<file path="config.mk">
export PLATFORM = ihp-sg13g2
export DESIGN_NAME = turn_signal_seq
export DESIGN_NICKNAME = d
export VERILOG_FILES = /design/src/rtl/turn_signal_pkg.sv /design/src/rtl/turn_signal_seq_step_prescaler.sv /design/src/rtl/turn_signal_seq.sv
export SDC_FILE = /design/constraint.sdc
export NUM_CORES = 1
export LEC_CHECK = 0
export CAP_MARGIN = 20
export CORE_AREA = 18 18 81 84
export DETAILED_ROUTE_END_ITERATION = 16
export DIE_AREA = 0 0 99 102
export DONT_BUFFER_PORTS = 1
export GPL_TIMING_DRIVEN = 1
export PLACE_DENSITY = 0.37
export SETUP_SLACK_MARGIN = 0.4
export SYNTH_ARGS = -nofsm -noshare
export SYNTH_HDL_FRONTEND = slang
export SYNTH_SLANG_ARGS = --single-unit
export TNS_END_PERCENT = 50
</file>
<file path="constraint.sdc">
create_clock -name clk -period 1.01 [get_ports clk]
set_input_delay 0 -clock clk [delete_from_list [all_inputs] [get_ports clk]]
set_output_delay 0 -clock clk [all_outputs]
set_load 0.01 [all_outputs]
</file>
<file path="src/rtl/turn_signal_pkg.sv">
// Shared types and helpers for the sequential turn-signal controller.
// The brake override is built in when TURN_SIGNAL_BRAKE_EN is defined.
package turn_signal_pkg;

    typedef enum logic [2:0] {
        TS_IDLE    = 3'd0,
        TS_LEFT    = 3'd1,
        TS_RIGHT   = 3'd2,
        TS_HAZ_ON  = 3'd3,
        TS_HAZ_OFF = 3'd4
    } ts_state_t;

    localparam int unsigned TS_MAX_LAMPS = 16;

    // Thermometer code with the k lowest bits set; callers keep the low LAMPS bits.
    function automatic logic [TS_MAX_LAMPS-1:0] ts_thermo(input logic [4:0] k);
        logic [TS_MAX_LAMPS:0] ones;
        ones = (17'd1 << k) - 17'd1;
        return ones[TS_MAX_LAMPS-1:0];
    endfunction

endpackage

</file>
<file path="src/rtl/turn_signal_seq_step_prescaler.sv">
// Free-running step-rate divider: tick is high on one cycle out of every DIV.
// Used by turn_signal_seq (TURN_SIGNAL_BRAKE_EN has no effect here).
module step_prescaler #(
    parameter int DIV = 1
) (
    input  logic clk,
    input  logic reset,
    output logic tick
);

    localparam int CW = (DIV > 1) ? $clog2(DIV) : 1;
    localparam logic [CW-1:0] LAST = CW'(DIV - 1);

    logic [CW-1:0] cnt_r;
    logic [CW-1:0] cnt_s;

    // Next count: wrap to zero after the tick cycle.
    always_comb begin
        cnt_s = cnt_r;
        if (cnt_r == LAST) begin
            cnt_s = '0;
        end else begin
            cnt_s = cnt_r + {{(CW-1){1'b0}}, 1'b1};
        end
    end

    // Counter register; never restarted by requests.
    always_ff @(posedge clk or negedge reset) begin
        if (!reset) begin
            cnt_r <= '0;
        end else begin
            cnt_r <= cnt_s;
        end
    end

    assign tick = (cnt_r == LAST);

endmodule

</file>
<file path="src/rtl/turn_signal_seq.sv">
// Sequential turn-signal controller, LAMPS lamps per side, stepping every STEP_DIV cycles.
// Define TURN_SIGNAL_BRAKE_EN to add the brake port and its lamp override.
module turn_signal_seq
    import turn_signal_pkg::*;
#(
    parameter int LAMPS    = 3,
    parameter int STEP_DIV = 1
) (
    input  logic             clk,
    input  logic             reset,
    input  logic             left,
    input  logic             right,
    input  logic             hazard,
`ifdef TURN_SIGNAL_BRAKE_EN
    input  logic             brake,
`endif
    output logic [LAMPS-1:0] l,
    output logic [LAMPS-1:0] r
);

    localparam int KW = $clog2(LAMPS + 1);
    localparam logic [KW-1:0] K_ONE  = KW'(1);
    localparam logic [KW-1:0] K_LAST = KW'(LAMPS);

    ts_state_t   state_r;
    ts_state_t   state_s;
    logic [KW-1:0] k_r;
    logic [KW-1:0] k_s;
    logic          tick_s;
    logic          haz_req_s;

    logic [TS_MAX_LAMPS-1:0] thermo_full_s;
    logic [LAMPS-1:0]        thermo_s;
    logic [LAMPS-1:0]        fill_s;
    logic [LAMPS-1:0]        l_s;
    logic [LAMPS-1:0]        r_s;
    logic                    unused_thermo_s;

    step_prescaler #(.DIV(STEP_DIV)) u_prescaler (
        .clk   (clk),
        .reset (reset),
        .tick  (tick_s)
    );

    // Both turn levels together count as a hazard request, never as a turn.
    assign haz_req_s = hazard | (left & right);

`ifdef TURN_SIGNAL_BRAKE_EN
    assign fill_s = {LAMPS{brake}};
`else
    assign fill_s = '0;
`endif

    // State register; only advances on prescaler ticks.
    always_ff @(posedge clk or negedge reset) begin
        if (!reset) begin
            state_r <= TS_IDLE;
            k_r     <= K_ONE;
        end else if (tick_s) begin
            state_r <= state_s;
            k_r     <= k_s;
        end else begin
            state_r <= state_r;
            k_r     <= k_r;
        end
    end

    // Next-state logic; k parks at 1 outside a sequence so every run restarts innermost.
    always_comb begin
        state_s = state_r;
        k_s     = K_ONE;
        case (state_r)
            TS_IDLE: begin
                if (haz_req_s) begin
                    state_s = TS_HAZ_ON;
                end else if (left) begin
                    state_s = TS_LEFT;
                end else if (right) begin
                    state_s = TS_RIGHT;
                end else begin
                    state_s = TS_IDLE;
                end
            end
            TS_LEFT: begin
                if (haz_req_s) begin
                    state_s = TS_HAZ_ON;
                end else if (!left || (k_r == K_LAST)) begin
                    state_s = TS_IDLE;
                end else begin
                    state_s = TS_LEFT;
                    k_s     = k_r + K_ONE;
                end
            end
            TS_RIGHT: begin
                if (haz_req_s) begin
                    state_s = TS_HAZ_ON;
                end else if (!right || (k_r == K_LAST)) begin
                    state_s = TS_IDLE;
                end else begin
                    state_s = TS_RIGHT;
                    k_s     = k_r + K_ONE;
                end
            end
            TS_HAZ_ON: begin
                if (haz_req_s) begin
                    state_s = TS_HAZ_OFF;
                end else begin
                    state_s = TS_IDLE;
                end
            end
            TS_HAZ_OFF: begin
                if (haz_req_s) begin
                    state_s = TS_HAZ_ON;
                end else begin
                    state_s = TS_IDLE;
                end
            end
            default: begin
                state_s = TS_IDLE;
            end
        endcase
    end

    assign thermo_full_s   = ts_thermo(5'(k_r));
    assign thermo_s        = thermo_full_s[LAMPS-1:0];
    assign unused_thermo_s = ^thermo_full_s;

    // Moore lamp decode; an idle side takes the brake fill (zero when brake is absent).
    always_comb begin
        l_s = '0;
        r_s = '0;
        case (state_r)
            TS_IDLE: begin
                l_s = fill_s;
                r_s = fill_s;
            end
            TS_LEFT: begin
                l_s = thermo_s;
                r_s = fill_s;
            end
            TS_RIGHT: begin
                l_s = fill_s;
                r_s = thermo_s;
            end
            TS_HAZ_ON: begin
                l_s = '1;
                r_s = '1;
            end
            TS_HAZ_OFF: begin
                l_s = '0;
                r_s = '0;
            end
            default: begin
                l_s = '0;
                r_s = '0;
            end
        endcase
    end

    assign l = l_s;
    assign r = r_s;

endmodule

</file>
## Word level (Yosys, flattened, before mapping)

Cells that the tools add are included.

| word-level totals | value |
|---|---|
| bits in registers | 6 |
| bits of input ports | 5 |
| word-level logic and storage cells | 37 |

| operators by class | value |
|---|---|
| equal/unequal tests | 5 |
| shift-type cells | 1 |
| $add $sub $neg | 3 |
| multiplexer cells | 18 |
| bitwise logic cells | 2 |
| reductions and logical operators | 5 |

Operator list:

| operator | count |
|---|---|
| two-way mux 2 bit | 11 |
| one-hot mux 3 bit (5 select lines) | 1 |
| one-hot mux 3 bit (2 select lines) | 2 |
| == test 3 x 2 -> 1 bit (second input constant) | 2 |
| one-hot mux 2 bit (2 select lines) | 1 |
| == test 3 x 1 -> 1 bit (second input constant) | 1 |
| == test 3 bit (second input constant) | 1 |
| logical NOT 3 bit | 1 |
| two-way mux 3 bit | 1 |
| << shifter 1 x 2 -> 3 bit (first input constant) | 1 |
| subtractor 3 x 1 -> 3 bit (second input constant) | 1 |
| adder 2 x 1 -> 2 bit (second input constant) | 1 |
| == test 2 bit (second input constant) | 1 |
| logical NOT 1 bit | 2 |
| logical OR 1 bit | 2 |
| two-way mux 1 bit | 2 |
| adder 1 bit (second input constant) | 1 |
| AND 1 bit | 1 |
| bitwise OR 1 bit | 1 |

## Longest topological paths before layout

Gate-level depths: netlist of the first run.

| depth | value |
|---|---|
| depth in word-level cells | 5 |
| depth in mapped cells | 4 |
| depth with buffers taken out | 4 |

## Cells and area by module

From an unflattened synthesis of the first run, not the netlist that was laid out.

| second synthesis, totals | value |
|---|---|
| cells, all modules | 57 |
| area total of the unflattened synthesis | 812.9 um^2 |

Modules (own cells, without submodules):

| module | cells each | area each (um^2) | instances | sequential area each (um^2) |
|---|---|---|---|---|
| turn_signal_seq | 55 | 798.3 | 1 | 244.9 |
| step_prescaler | 2 | 14.5 | 1 | 0.0 |

## Least setup slack after synthesis of the first run

Ideal clock, no wire load.

| timing | value |
|---|---|
| kind | register -> register |
| start | reg k_r[0] |
| end | reg state_r[0] |
| path buffers | 0 |
| setup time | 0.118 ns |
| stages on the path, launching flop included | 5 |
| required time | 0.892 ns |
| setup slack | 0.279 ns |
| data arrival time | 0.613 ns |
| clock period less this slack | 0.731 ns |
| cell sequence | dfrbpq_1 -> nand2b_2 -> o21ai_1 -> a221oi_1 -> and3_1 |

| on the way | value |
|---|---|
| cells in the longest elaborated chain, start to end | 5 |

Ends and longest elaborated chain:

| item | line | text |
|---|---|---|
| from (decl) | turn_signal_seq.sv:27 | `logic [KW-1:0] k_r;` |
| from (signal assigned) | turn_signal_seq.sv:61 | `k_r <= k_s;` |
| from (signal assigned) | turn_signal_seq.sv:64 | `k_r <= k_r;` |
| == test 2 bit | turn_signal_seq.sv:87 | `end else if (!left \|\| (k_r == K_LAST)) begin` |
| logical OR 1 bit | turn_signal_seq.sv:87 |  |
| two-way mux 1 bit | turn_signal_seq.sv:87 |  |
| two-way mux 2 bit | turn_signal_seq.sv:85 | `if (haz_req_s) begin` |
| one-hot mux 3 bit (5 select lines) | turn_signal_seq.sv:72 | `case (state_r)` |
| named net state_s[0] | turn_signal_seq.sv:26 | `ts_state_t state_s;` |
| to (signal assigned) | turn_signal_seq.sv:60 | `state_r <= state_s;` |
| to (signal assigned) | turn_signal_seq.sv:63 | `state_r <= state_r;` |
| to (decl) | turn_signal_seq.sv:25 | `ts_state_t state_r;` |

The timed path passes the listed nets, and every way through them passes these cells.
A chain may end at the register's enable or synchronous reset.

## Final worst setup path of the first run

Same ends and word-level chain as after synthesis.

==> summary.md, run 1 <==
| Metric | Value |
|---|---|
| Min-delay src | right |
| Metal2 wire length | 811 µm |
| Post-route minimum period | 745 ps |
| CP Launch Type | flip-flop |
| Chip Width | around 100 µm |
| Avg Synthesized Cell Area | approximately 14 µm² |
| Pre-antenna DRT Iters | 2 |
| CTS root buf | buf_2 |
| Nature of the critical path endpoint | flip-flop |
| Worst path top cell family by delay | simple AND/OR/NAND/NOR gates |
| P_leak | approximately 0.20 µW |
| Synthesized Nets | 50 |
| RD Place Congestion | 0.471 |
| Final WS setup | ~260 ps |
| Commonest non-fill, non-tap cell in the layout | buf_1 |
| CTS sink cnt | 5 |
| IO Pins | 11 |
| Max_cap viols | 0 |
| CTS max path bufs | 2 |
| Core Rows | 17 |
| Post-synthesis cell count | 45 |
| Most frequent cells in the layout | buf_1 (10), nor2_1 (8), o21ai_1 (5), a21oi_2 (5), dfrbpq_2 (5) |
| Netlist cell types | 17 |
| Hold Crit Class | in2reg |
| Gr ovfl total | 0 |
| First-pass GRT wire length | about 2500 µm |
| Peak supply drop | between 2 and 2.5 mV |
| I/O Buffers | 0 |
| DR vias/cell | between 5 and 6 |
| Pre-CTS WS | 240 ps |
| Worst-Margin Slew | around 150 ps |
| ANT cells | 0 |
| Area Growth Syn to Fin | 36.6% |
| Final hold vios | 0 |
| Worst-path clk slew | 40 ps |
| Setup CP Type | reg2reg |
| Maximum number of pins on one net before global-route repair | 9 |
| Total wire length | about 1500 µm |
| Die height | just over 100 µm |
| Routed Antenna Nets | 0 |
| Yosys reg bits | 5 |
| DR WL Metal4 | 3 µm |
| Critical Path RT | 1030 ps |
| P per Cell Area | 1230 nW/µm² |
| Synthesized area | about 640 µm² |
| Share of layout cells above drive strength 1 | around 34% |
| Starting Density | between 10% and 20% |
| Crit-path slowest cell | dfrbpq_2 |
| Vias in the first global route | between 300 and 400 |
| R2R setup slack | between 200 and 300 ps |
| WL per Instance | around 23 µm |
| Tap Count | 0 |
| Fin crit share | 73.8% |
| Main area contributors after synthesis | dfrbpq_1 (38%), a21oi_1 (11%), nor2_1 (10%) |
| Status | finished clean |
| Routed wl Metal3 | around 670 µm |
| Setup TNS Final | 0 ps |
| H-tree depth | 1 |
| DR DRC count | 0 |
| Crit path DAT | roughly 770 ps |
| Die area | roughly 10,000 µm² |
| Slew Viols, Final | 0 |
| Register area share after synthesis | a little under two fifths |
| Initial antenna violation count | 0 |
| Max-fanout violation count | 0 |
| Vias | around 360 |
| YS warnings | 1 |
| Core box area | approximately 4000 µm² |
| Final setup fails | 0 |
| Area leader, netlist | dfrbpq_1 |
| Worst Skew | 5.99 ps |
| Later-pin clock latency in the skew report | ~150 ps |
| Relative slew margins | 94.1% |
| Crit path launch | k_r[0] |
| Synth top area share | approximately two fifths |
| CTS tree | built |
| CTS buffer count | 3 |
| Overall routing resource usage | 2.30% |
| Critical-path maximum fanout | 2 |
| CP bufs+invs | 0 |
| DR iter-0 viols | 58 |
| Nets | 70 |
| Crit path largest cell delay | between 150 and 200 ps |
| Max Fclk | about 1300 MHz |
| Unrepaired setup endpoints after global routing | yes |
| CP Cell Sequence | nand2b_2 -> o21ai_1 -> a221oi_1 -> and3_1 |
| Reg2reg start | k_r[0] |
| DPL Wire Length | between 1000 and 1500 µm |
-- metal layers --
layer	track usage, %	share of wire, %	up-vias
Metal5	0	0	-
Metal4	0	0.20	0
Metal3	3.42	45	2
Metal2	6.06	55	156
Metal1	-	-	198
-- timing repair --
action,4_1_cts,5_1_grt
pin swaps,2,8
hold buffers,2,0
setup buffers,9,4
resized for setup,8,7
endpoints found under the setup margin,11,11
hold endpoints to repair,7,0
-- synthesized netlist by cell type --
| cell type | instances |
|---|---|
| a21oi_1 | 8 |
| a221oi_1 | 1 |
| and3_1 | 1 |
| and4_1 | 1 |
| buf_8 | 1 |
| dfrbpq_1 | 5 |
| inv_1 | 2 |
| inv_2 | 1 |
| nand2_1 | 1 |
| nand2b_1 | 3 |
| nand2b_2 | 1 |
| nor2_1 | 9 |
| nor3_1 | 2 |
| nor4_2 | 1 |
| o21ai_1 | 5 |
| or2_1 | 1 |
| xor2_1 | 2 |
-- registers in the layout, indices dropped and copies added, names as in the netlist --
signal / flops
k_r: 2
state_r: 3
-- power breakdown --
part           internal (µW)  switching [µW]
Sequential               368            66.8
Combinational            259             265
Clock                   61.2            50.7
-- final cells by class --
class                           instances  area, µm²
Clock buffer                            3       27.2
Clock inverter                          1       5.44
Multi-Input combinational cell         36        388
Inverter                                3       21.8
Timing Repair Buffer                   16        176
Sequential cell                         5        254
Fill cell                             293       3140
-- final timing paths --
| path | cells after the start | end |
|---|---|---|
| worst min register to register | 1 | k_r[0] |
| min in group asynchronous | 1 | k_r[1] |
| worst max-delay path | 4 | state_r[0] |
| worst max register to register | 4 | state_r[0] |
| worst min-delay path | 2 | state_r[1] |
| max in group asynchronous | 1 | state_r[1] |
-- through the flow --
step	power, µW	utilization, %	hold WS, ps	std cells	instance area (µm²)
floorplan	695	-	97.0	45	642
global placement	743	15.6	99.6	45	626
detailed placement	738	15.6	100	45	626
CTS	1000	20.1	23.7	60	806
global route	1150	21.8	34.8	64	873
finish	1070	21.8	30.8	64	873
-- cells by family (layout without fill, tap and decap cells) --
| kind of cell | count (synthesis) | count (layout) | share of synthesized area [%] |
|---|---|---|---|
| compound gates | 14 | 14 | 20.7 |
| flops | 5 | 5 | 38.4 |
| xor+xnor | 2 | 2 | 4.55 |
| simple gates | 20 | 20 | 29.8 |
| buf+inv | 4 | 23 | 6.53 |
No activity file was read; power rests on OpenSTA's default activity.
==> inputs of run 2 (changes only) <==
==> constraint.sdc (replaced) <==
create_clock -name clk -period 0.8 [get_ports clk]
set_input_delay 0 -clock clk [delete_from_list [all_inputs] [get_ports clk]]
set_output_delay 0 -clock clk [all_outputs]
set_load 0.01 [all_outputs]
==> run 2 against run 1 <==
The run now ends with hold timing unresolved; critical endpoint unchanged; design area down 5.8%; non-clock buffer count down 5; critical path depth unchanged; critical path type unchanged; first-iteration DRC count down 55%; largest power group unchanged; sequential cell count unchanged; clock power up 28%; highest routed layer is now Metal3; global-route usage down 0.13 points; die area unchanged.
==> summary.md, run 2 (synthesis results as in run 1) <==
| Metric | Value |
|---|---|
| Final setup fails | 0 |
| DR DRC count | 0 |
| CTS max path bufs | 2 |
| Setup TNS Final | 0 ps |
| Critical Path RT | around 830 ps |
| Starting Density | between 10% and 20% |
| Nature of the critical path endpoint | flip-flop |
| Unrepaired setup endpoints after global routing | yes |
| Highest Signal Layer | Metal3 |
| Die height | roughly 100 µm |
| Relative slew margins | 94.7% |
| Routed wl Metal3 | 759 µm |
| Nets | between 60 and 70 |
| Top flop regs | state_r x3, k_r x2 |
| Worst-path clk slew | around 40 ps |
| Vias in the first global route | about 340 |
| Vias | ~340 |
| DPL Wire Length | ~1100 µm |
| Fin crit share | between 90% and 100% |
| Worst-Margin Slew | approximately 130 ps |
| R2R cell count | 4 |
| Post-route minimum period | 736 ps |
| Share of layout cells above drive strength 1 | a little under half |
| Final hold vios | 5 |
| Reg with most FFs | state_r |
| Core box area | between 4000 and 5000 µm² |
| Crit path DAT | 760 ps |
| I/O Buffers | 0 |
| Setup CP Type | reg2reg |
| CTS root buf | buf_2 |
| Chip Width | between 90 and 100 µm |
| Die area | approximately 10,000 µm² |
| Peak supply drop | 2.97 mV |
| Tap Count | 0 |
| Utilization after layout | about 20% |
| DR WL Metal4 | 0 µm |
| Worst Skew | about 4.7 ps |
| Status | complete, but fails checks |
| First-pass GRT wire length | 2300 µm |
| Failing checks | hold timing |
| CTS buffer count | 3 |
| Total wire length | roughly 1500 µm |
| ANT cells | 0 |
| Core Rows | 17 |
| Hold Crit Class | in2async |
| Later-pin clock latency in the skew report | between 100 and 150 ps |
| R2R setup slack | roughly 64 ps |
| RD Place Congestion | between 0.4 and 0.5 |
| Overall routing resource usage | roughly 2.2% |
| WL per Instance | between 20 and 30 µm |
| Pre-antenna DRT Iters | 3 |
| Gr ovfl total | 0 |
| DR vias/cell | 5.81 |
| Maximum number of pins on one net before global-route repair | 9 |
| Initial antenna violation count | 0 |
| Commonest non-fill, non-tap cell in the layout | buf_2 |
| Max reg flops | 3 |
| CTS tree | built |
| Max Fclk | 1360 MHz |
| CTS sink cnt | 5 |
| Area Growth Syn to Fin | 28.7% |
| Critical-path maximum fanout | 3 |
| Slew Viols, Final | 0 |
| Routed Antenna Nets | 0 |
| Hold Slack | -51.2 ps |
| Metal2 wire length | about 740 µm |
| CP Launch Type | flip-flop |
| IO Pins | 11 |
| P_leak | 0.201 µW |
| Most frequent cells in the layout | buf_2 (7), nor2_1 (5), o21ai_1 (5), a21oi_2 (5), buf_1 (5) |
| Max_cap viols | 0 |
| P per Cell Area | about 1600 nW/µm² |
| H-tree depth | 1 |
| Max-fanout violation count | 0 |
| DR iter-0 viols | 26 |
## run 2: timing repair
action / in CTS / in global routing
setup endpoints to repair: 11 / 11
pin swaps: 3 / 2
resized for setup: 7 / 11
setup buffers: 3 / 5
hold endpoints to repair: 5 / 5
## run 2: critical path, cell delays in order, from the launching register on
cell and delay (ps):
dfrbpq_2 190, nand2b_2 90, o21ai_1 60, a221oi_1 140
and3_1 140
## run 2: cell type report
| type | count | area (µm²) |
|---|---|---|
| Fill cell | 300 | 3190 |
| Multi-Input combinational cell | 36 | 405 |
| Sequential cell | 5 | 252 |
| Timing Repair Buffer | 11 | 111 |
| Clock buffer | 3 | 27.2 |
| Inverter | 3 | 21.8 |
| Clock inverter | 1 | 5.44 |
## run 2: path summary, 6_finish.rpt
path,from,endpoint
setup / recovery,k_r[0],state_r[0]
hold / removal,reset,k_r[0]
setup reg to reg,k_r[0],state_r[0]
hold reg to reg,k_r[1],k_r[0]
max in group asynchronous,reset,state_r[0]
min in group clk,hazard,k_r[0]
## run 2: metrics by stage
stage          cell area [µm²]  setup WS (ps)  cells  power (µW)
6_report                   822           64.2     59        1300
5_1_grt                    822           26.9     59        1400
4_1_cts                    746           46.6     54        1210
3_5_place_dp               644           26.7     47         943
3_3_place_gp               644           32.5     47         952
2_1_floorplan              644            103     45         880
## run 2: layer usage
metal	track usage (%)	vias up
Metal5	0	-
Metal4	0	0
Metal3	3.72	0
Metal2	5.12	157
Metal1	-	186
## run 2: power by group
group,switching (µW),internal (µW)
logic,345,288
registers,62.8,463
clock network,65.3,77.3
total,473,828
==> inputs of run 3 (changes only) <==
--- a/config.mk
+++ b/config.mk
@@ -5,13 +5,13 @@
 export SDC_FILE = /design/constraint.sdc
 export NUM_CORES = 1
 export LEC_CHECK = 0
+export BUFFER_PORTS_ARGS = -buffer_cell sg13g2_buf_2
 export CAP_MARGIN = 20
 export CORE_AREA = 18 18 81 84
 export DETAILED_ROUTE_END_ITERATION = 16
 export DIE_AREA = 0 0 99 102
-export DONT_BUFFER_PORTS = 1
 export GPL_TIMING_DRIVEN = 1
-export PLACE_DENSITY = 0.37
+export PLACE_DENSITY = 0.41
 export SETUP_SLACK_MARGIN = 0.4
 export SYNTH_ARGS = -nofsm -noshare
 export SYNTH_HDL_FRONTEND = slang
==> run 3 against run 2 <==
The run now ends clean; sequential power about the same; sequential share of layout area decreased by 2.7 points; count of clock-buffer cells in the layout is the same; worst hold slack better by 130 ps; register-to-register slack about the same; largest cell class unchanged.
==> summary.md, run 3 (synthesis results as in run 1) <==
| Metric | Value |
|---|---|
| CTS root buf | buf_2 |
| Final setup fails | 0 |
| Area of the multi-input gates | 388 µm² |
| R2R setup slack | ~66 ps |
| Reg with most FFs | state_r |
| Max Fclk | between 1000 and 1500 MHz |
| CTS tree | built |
| Worst path top cell family by delay | simple AND/OR/NAND/NOR gates |
| Hold Buf Count CTS | 0 |
| CTS sink cnt | 5 |
| Post-route minimum period | ~730 ps |
| Initial antenna violation count | 0 |
| Gr ovfl total | 0 |
| ANT cells | 0 |
| Pre-antenna DRT Iters | 4 |
| Relative slew margins | between 90% and 100% |
| WL per Instance | approximately 23 µm |
| Peak supply drop | between 6 and 7 mV |
| Final hold vios | 0 |
| H-tree depth | 1 |
| CTS max path bufs | 2 |
| Commonest non-fill, non-tap cell in the layout | buf_2 |
| Max reg flops | 3 |
| Vias in the first global route | 392 |
| Max-fanout violation count | 0 |
| Max_cap viols | 0 |
| Crit path launch | k_r[0] |
| Metal2 wire length | between 800 and 900 µm |
| First-pass GRT wire length | between 2000 and 2500 µm |
| Hold Crit Class | in2async |
| CP Launch Type | flip-flop |
| Later-pin clock latency in the skew report | ~140 ps |
| DPL Wire Length | 1090 µm |
| Worst-Margin Slew | 141 ps |
| Starting Density | 15.9% |
| # fillers | 292 |
| Crit path depth | 4 |
| Unrepaired setup endpoints after global routing | yes |
| Setup TNS Final | 0 ps |
| Top flop regs | state_r x3, k_r x2 |
| Slew Viols, Final | 0 |
| Total wire length | around 1500 µm |
| CP endpoint | state_r[0] |
| Crit-path slowest cell | dfrbpq_2 |
| Routed Antenna Nets | 0 |
| DR DRC count | 0 |
| Reg2reg start | k_r[0] |
| Core box area | about 4000 µm² |
| Status | finished clean |
| DR iter-0 viols | 18 |
| Storage cell area | 252 µm² |
| Vias | 373 |
| Crit path largest cell delay | ~190 ps |
| Routed wl Metal3 | approximately 690 µm |
| Maximum number of pins on one net before global-route repair | 9 |
| Utilization after layout | approximately 22% |
| Die height | around 100 µm |
| Critical-path maximum fanout | 2 |
| Crit path DAT | between 700 and 800 ps |
| Overall routing resource usage | 2.29% |
| P_leak | 0.197 µW |
| DR WL Metal4 | roughly 5 µm |
| RD Place Congestion | approximately 0.48 |
| IO Pins | 11 |
| I/O Buffers | 10 |
| Share of layout cells above drive strength 1 | 47.8% |
| Chip Width | roughly 99 µm |
| Most frequent cells in the layout | buf_2 (15), nor2_1 (7), a21oi_1 (6) |
| Nature of the critical path endpoint | flip-flop |
| R2R cell count | 4 |
| P per Cell Area | roughly 1600 nW/µm² |
| Die area | 10,100 µm² |
| Fin crit share | about nine tenths |
| CTS buffer count | 3 |
| Tap Count | 0 |
| R2r endpoint | state_r[0] |
| CP Cell Sequence | nand2b_2 -> o21ai_1 -> a221oi_1 -> and3_1 |
| Nets | between 70 and 80 |
| Setup CP Type | reg2reg |
| Core Rows | 17 |
| Worst-path clk slew | roughly 40 ps |
| Critical Path RT | 830 ps |
| CP bufs+invs | 0 |
| Area Growth Syn to Fin | 40.9% |
| DR vias/cell | 5.57 |
| Worst Skew | 5.42 ps |
## run 3: cell count changes in the layout (fill, tap and decap cells not counted), moves of 2 or more
cell and delta:
buf_8 +2, nor2_2 -2, buf_2 +8, nor2_1 +2
a21oi_2 -3, a21oi_1 +3
## run 3: final cells by class
cell class / count / area share [%]
inverter: 3 / 2.02
clock buffer: 3 / 3.02
timing repair buffer: 19 / 23.2
sequential: 5 / 28.0
multi-input combinational: 36 / 43.1
clock inverter: 1 / 0.605
## run 3: worst min path at each step
stage | startpoint | endpoint | slack (ps) | depth (start not counted)
finish | reset | k_r[0] | 80 | 1
detailed placement | reset | k_r[0] | 220 | 1
global placement | reset | state_r[2] | 230 | 1
CTS | reset | k_r[0] | 70 | 1
floorplan | reset | k_r[1] | 100 | 0
global route | reset | k_r[0] | 70 | 1
## run 3: per-layer routing
layer | part of all wire [%] | track usage, %
Metal4 | 0.33 | 0
Metal3 | 45 | 3.72
Metal5 | 0 | 0
Metal2 | 55 | 5.64
## run 3: power by group
part           switching (µW)  internal [µW]
registers                64.0            463
logic                     354            384
clock network            65.7           77.3
total                     483            924
## run 3: timing repair
action	in CTS	in global routing
resized for setup	8	8
pin swaps	0	1
setup buffers	3	1
endpoints found under the setup margin	11	11
## run 3: per-stage QoR
stage | setup WS, ps | total power [µW] | cells | hold WS [ps] | cell area [µm²]
after global routing | 14.4 | 1520 | 67 | 73.2 | 900
after floorplan | 103 | 880 | 45 | 97.0 | 644
after CTS | 71.7 | 1350 | 66 | 73.8 | 858
final | 66.2 | 1410 | 67 | 77.1 | 900
after global placement | 69.4 | 1080 | 59 | 229 | 749
after detailed placement | 64.2 | 1070 | 59 | 222 | 749
